File: src/rtl/serial_word_capture_pkg.sv
// Shared types and helpers for the serial-to-parallel word capture block.
package serial_word_capture_pkg;

  typedef enum logic {
    COLLECT = 1'b0,
    HOLD    = 1'b1
  } state_e;

  // Width of the bit counter: ceil(log2(width)), never less than one bit.
  function automatic int cnt_width(input int width);
    return (width > 2) ? $clog2(width) : 1;
  endfunction

endpackage

File: src/rtl/serial_word_capture_bit_counter.sv
// Modulo-WIDTH up counter; tc flags the last bit position of a word.
module serial_word_capture_bit_counter
  import serial_word_capture_pkg::*;
#(
  parameter  int WIDTH = 8,
  localparam int CNT_W = cnt_width(WIDTH)
) (
  input  logic             clk,
  input  logic             rst,
  input  logic             clear,
  input  logic             en,
  output logic [CNT_W-1:0] count,
  output logic             tc
);

  logic [CNT_W-1:0] count_q, count_d;

  assign tc    = (count_q == CNT_W'(WIDTH - 1));
  assign count = count_q;

  // NOTE: every combinational output gets a default first so no path can infer a latch.
  always_comb begin
    count_d = count_q;
    if (en) count_d = tc ? '0 : count_q + CNT_W'(1);
  end

  // NOTE: reset is synchronous, so it lives inside the clocked branch; state uses <= only.
  always_ff @(posedge clk) begin
    if (rst || clear) count_q <= '0;
    else              count_q <= count_d;
  end

endmodule

File: src/rtl/serial_word_capture.sv
// Collects serial bits into a WIDTH-bit word and offers it over valid/ready.
module serial_word_capture
  import serial_word_capture_pkg::*;
#(
  parameter  int WIDTH     = 8,
  parameter  int LSB_FIRST = 1,
  localparam int CNT_W     = cnt_width(WIDTH)
) (
  input  logic             clk,
  input  logic             rst,
  input  logic             clear,
  input  logic             bit_in,
  input  logic             bit_valid,
  output logic             bit_ready,
  output logic [WIDTH-1:0] data_out,
  output logic             out_valid,
  input  logic             out_ready,
  output logic [CNT_W-1:0] bit_count,
  output logic             overrun
);

  state_e           state_q, state_d;
  logic [WIDTH-1:0] sreg_q, sreg_d;
  logic [WIDTH-1:0] data_q, data_d;
  logic             overrun_q, overrun_d;
  logic             accept;
  logic             last_bit;

  // A held word can be handed off and a new bit taken in the same cycle.
  assign bit_ready = (state_q == COLLECT) || out_ready;
  assign accept    = bit_valid && bit_ready;

  serial_word_capture_bit_counter #(.WIDTH(WIDTH)) u_bit_counter (
    .clk   (clk),
    .rst   (rst),
    .clear (clear),
    .en    (accept),
    .count (bit_count),
    .tc    (last_bit)
  );

  always_comb begin
    state_d   = state_q;
    sreg_d    = sreg_q;
    data_d    = data_q;
    overrun_d = overrun_q || (bit_valid && !bit_ready);

    if (accept) begin
      sreg_d = (LSB_FIRST != 0) ? {bit_in, sreg_q[WIDTH-1:1]}
                                : {sreg_q[WIDTH-2:0], bit_in};
    end

    case (state_q)
      COLLECT: begin
        if (accept && last_bit) begin
          data_d  = sreg_d;
          state_d = HOLD;
        end
      end
      HOLD: begin
        if (out_ready) state_d = COLLECT;
      end
      default: state_d = COLLECT;
    endcase
  end

  always_ff @(posedge clk) begin
    if (rst || clear) begin
      state_q   <= COLLECT;
      sreg_q    <= '0;
      data_q    <= '0;
      overrun_q <= 1'b0;
    end else begin
      state_q   <= state_d;
      sreg_q    <= sreg_d;
      data_q    <= data_d;
      overrun_q <= overrun_d;
    end
  end

  assign out_valid = (state_q == HOLD);
  assign data_out  = data_q;
  assign overrun   = overrun_q;

endmodule
File: config.mk
export PLATFORM = ihp-sg13g2
export DESIGN_NAME = serial_word_capture
export DESIGN_NICKNAME = d
export VERILOG_FILES = /design/src/rtl/serial_word_capture_pkg.sv /design/src/rtl/serial_word_capture_bit_counter.sv /design/src/rtl/serial_word_capture.sv
export SDC_FILE = /design/constraint.sdc
export NUM_CORES = 1
export LEC_CHECK = 0
export ABC_CLOCK_PERIOD_IN_PS = 1200
export BUFFER_PORTS_ARGS = -buffer_cell sg13g2_buf_2
export CELL_PAD_IN_SITES_DETAIL_PLACEMENT = 2
export CELL_PAD_IN_SITES_GLOBAL_PLACEMENT = 2
export CORE_UTILIZATION = 38
export CTS_BUF_LIST = sg13g2_buf_4
export DETAILED_ROUTE_END_ITERATION = 12
export PLACE_DENSITY = 0.85
export SYNTH_ARGS = -nofsm -noshare
export SYNTH_HDL_FRONTEND = slang
export SYNTH_HIERARCHICAL = 1
export SYNTH_SLANG_ARGS = --single-unit
export TNS_END_PERCENT = 100
File: constraint.sdc
create_clock -name clk -period 1.2 [get_ports clk]
set_input_delay 0.3 -clock clk [delete_from_list [all_inputs] [get_ports clk]]
set_output_delay 0.3 -clock clk [all_outputs]
set_load 0.02 [all_outputs]
==> impl_results.md <==
- Period utilization: 81.1%
- Syn. warnings: 4
- # hold bufs at CTS: 0
- Post-Route WL: 3.05 mm
- Antenna violations before repair: 0
- Setup bufs post-CTS: 0
- All-Layer GR Usage: 4.62%
- Max-fanout violation count: 0
- Area growth syn-to-layout: 18.0%
- Tap Cells: 0
- CTS H-tree depth: 2
- Actual slew at the worst max-slew pin: roughly 170 ps
- Fraction of layout cells with a size suffix above 1: 23.4%
- Max Cap Viol: 0
- Peak supply drop: 3.05 mV
- Grt total ovfl: 0
- Most frequent cells in the layout: dfrbpq_1 (20), tiehi (20), buf_2 (19)
- Hold Path Class: primary input to flip-flop
- Synth top area cells: dfrbpq_1 (59%), o21ai_1 (8.1%), buf_8 (5.6%), nand3_1 (4.9%), nand4_1 (4.6%)
- Rel. slew slack: 93.2%
- Clk buf depth: 2
- Post-Layout Cell Count: 128
- CTS Buf Count: 5
- Vias in the first global route: 782
- Pre-antenna DRT Iters: 3
- Dpl cells: 123
- DRT iter0 DRCs: 41
- Core Region: about 4200 µm²
- F_max: 1.03 GHz
- Setup TNS: 0 ps
- Fin Clk Skew: ~3.8 ps
- First-pass GRT wire length: between 5 and 6 mm
- Die footprint: 10300 µm²
- Dpl hpwl: 2.48 mm
- GPL Wtd Cong: around 0.5
- Drc violations: 0
- Count of unique library cells instantiated by Yosys: 23
- Crit Path Class: flip-flop to output pin
- Worst skew pair latency: 190 ps
- Leak Pwr: ~140 nW
- Crit path capture type: output pin
- ANT cells: 0
- IO Pins: 20
- Final Max Slew Viols: 0
- Post-synth top area share: 58.6%
- ANT nets after route: 0
- # resized after CTS: 0
- Initial Util: 39.5%
- CTS tree: built
- Final setup violating endpoints: 0
- DR vias: 670
- Area of the multi-input gates: roughly 540 µm²
- RSZ-0062 raised after global routing: false
- Root Buffer: buf_4
- Die Y: 101 µm
- Critical path required time: 900 ps
- Row cnt: 17
- Pin count of the biggest net entering global routing: 9
- Seq/Total Area, Yosys: 58.6%
- Mapped Cells: 85
- Yosys reg bits: 20
- CP Launch Type: flip-flop
- Final hold violation count: 0
- Nets@finish: 136
- Number of buffers added on ports: 19
- Arr. time, crit path: 670 ps
- Critical path peak fanout: 3
- Mean Syn Cell Area: 19.7 µm²
- Die Wd: 101 µm
- DR WL/cell: 23.8 µm
- Via density: 5.23
- Tmin final: 973 ps
- CTS Sinks: 20
- Power per standard cell area: 631 nW/µm²
- Clock transition at path regs: roughly 40 ps
- FF+latch area: between 900 and 1000 µm²
- Mapped Area: approximately 1700 µm²
- Fillers: 293
- Status: finished clean
- Area leader, netlist: dfrbpq_1
-- registers in the layout, indices dropped and copies added, names as in the netlist --
signal and count:
sreg_q 7, out_valid 1, overrun 1, u_bit_counter/count 3, data_out 8
-- critical path: stages, from the launching register on --
cell      delay, ps
dfrbpq_1        210
nor2b_2         120
inv_1            50
buf_2           100
-- metrics by stage --
stage               setup slack [ps]  cell area (µm²)  total power [mW]  hold slack (ps)  util (%)
floorplan                        239             1800             0.951              271         -
global placement                 198             1900             0.956              275      45.0
detailed placement               153             1900             0.959              283      45.0
CTS                              215             1970              1.25              275      46.7
global route                     159             1970              1.29              270      46.7
finish                           227             1970              1.24              278      46.7
-- final timing paths --
kind	to	slack (ps)	startpoint	depth (start not counted)
worst min register to register	data_out[0]	290	data_out[0]	2
worst max-delay path	bit_ready	230	out_valid	3
worst min-delay path	u_bit_counter/count[1]	280	clear	2
worst max register to register	data_out[3]	260	u_bit_counter/count[1]	4
-- where the power goes --
group,switching (mW),internal (mW)
Sequential,0.00222,0.904
Clock,0.141,0.153
Combinational,0.0305,0.0122
-- cell type report --
| type | instances | share of cell area (%) |
|---|---|---|
| Sequential cell | 20 | 49.7 |
| Inverter | 1 | 0.276 |
| Multi-Input combinational cell | 55 | 27.3 |
| Tie cell | 20 | 7.36 |
| Clock buffer | 5 | 3.68 |
| Timing Repair Buffer | 27 | 11.7 |
-- cells in the mapped netlist (all sizes together) --
cell type and count:
dfrbpq 20, o21ai 15, nand2 9, nand3 9, buf 7, nand4 7, nor3 3, a21oi 2
nor2 2, tiehi 2, xor2 2, and2 1, and3 1, inv 1, nand3b 1, nor2b 1
or2 1, xnor2 1
-- metal layers --
metal   wire [µm]  GRT usage, %
Metal5          0             0
Metal4         12             0
Metal3       1150          6.19
Metal2       1890          13.3
-- cells by family after synthesis --
| group | synth area share [%] |
|---|---|
| and+or+nand+nor | 20.4 |
| DFF | 58.6 |
| AOI/OAI and AO/OA | 9.23 |
| buffers and inverters | 8.25 |
| xor gates and xnor gates | 2.61 |
| other | 0.869 |
Power figures use the tool's default switching activity.
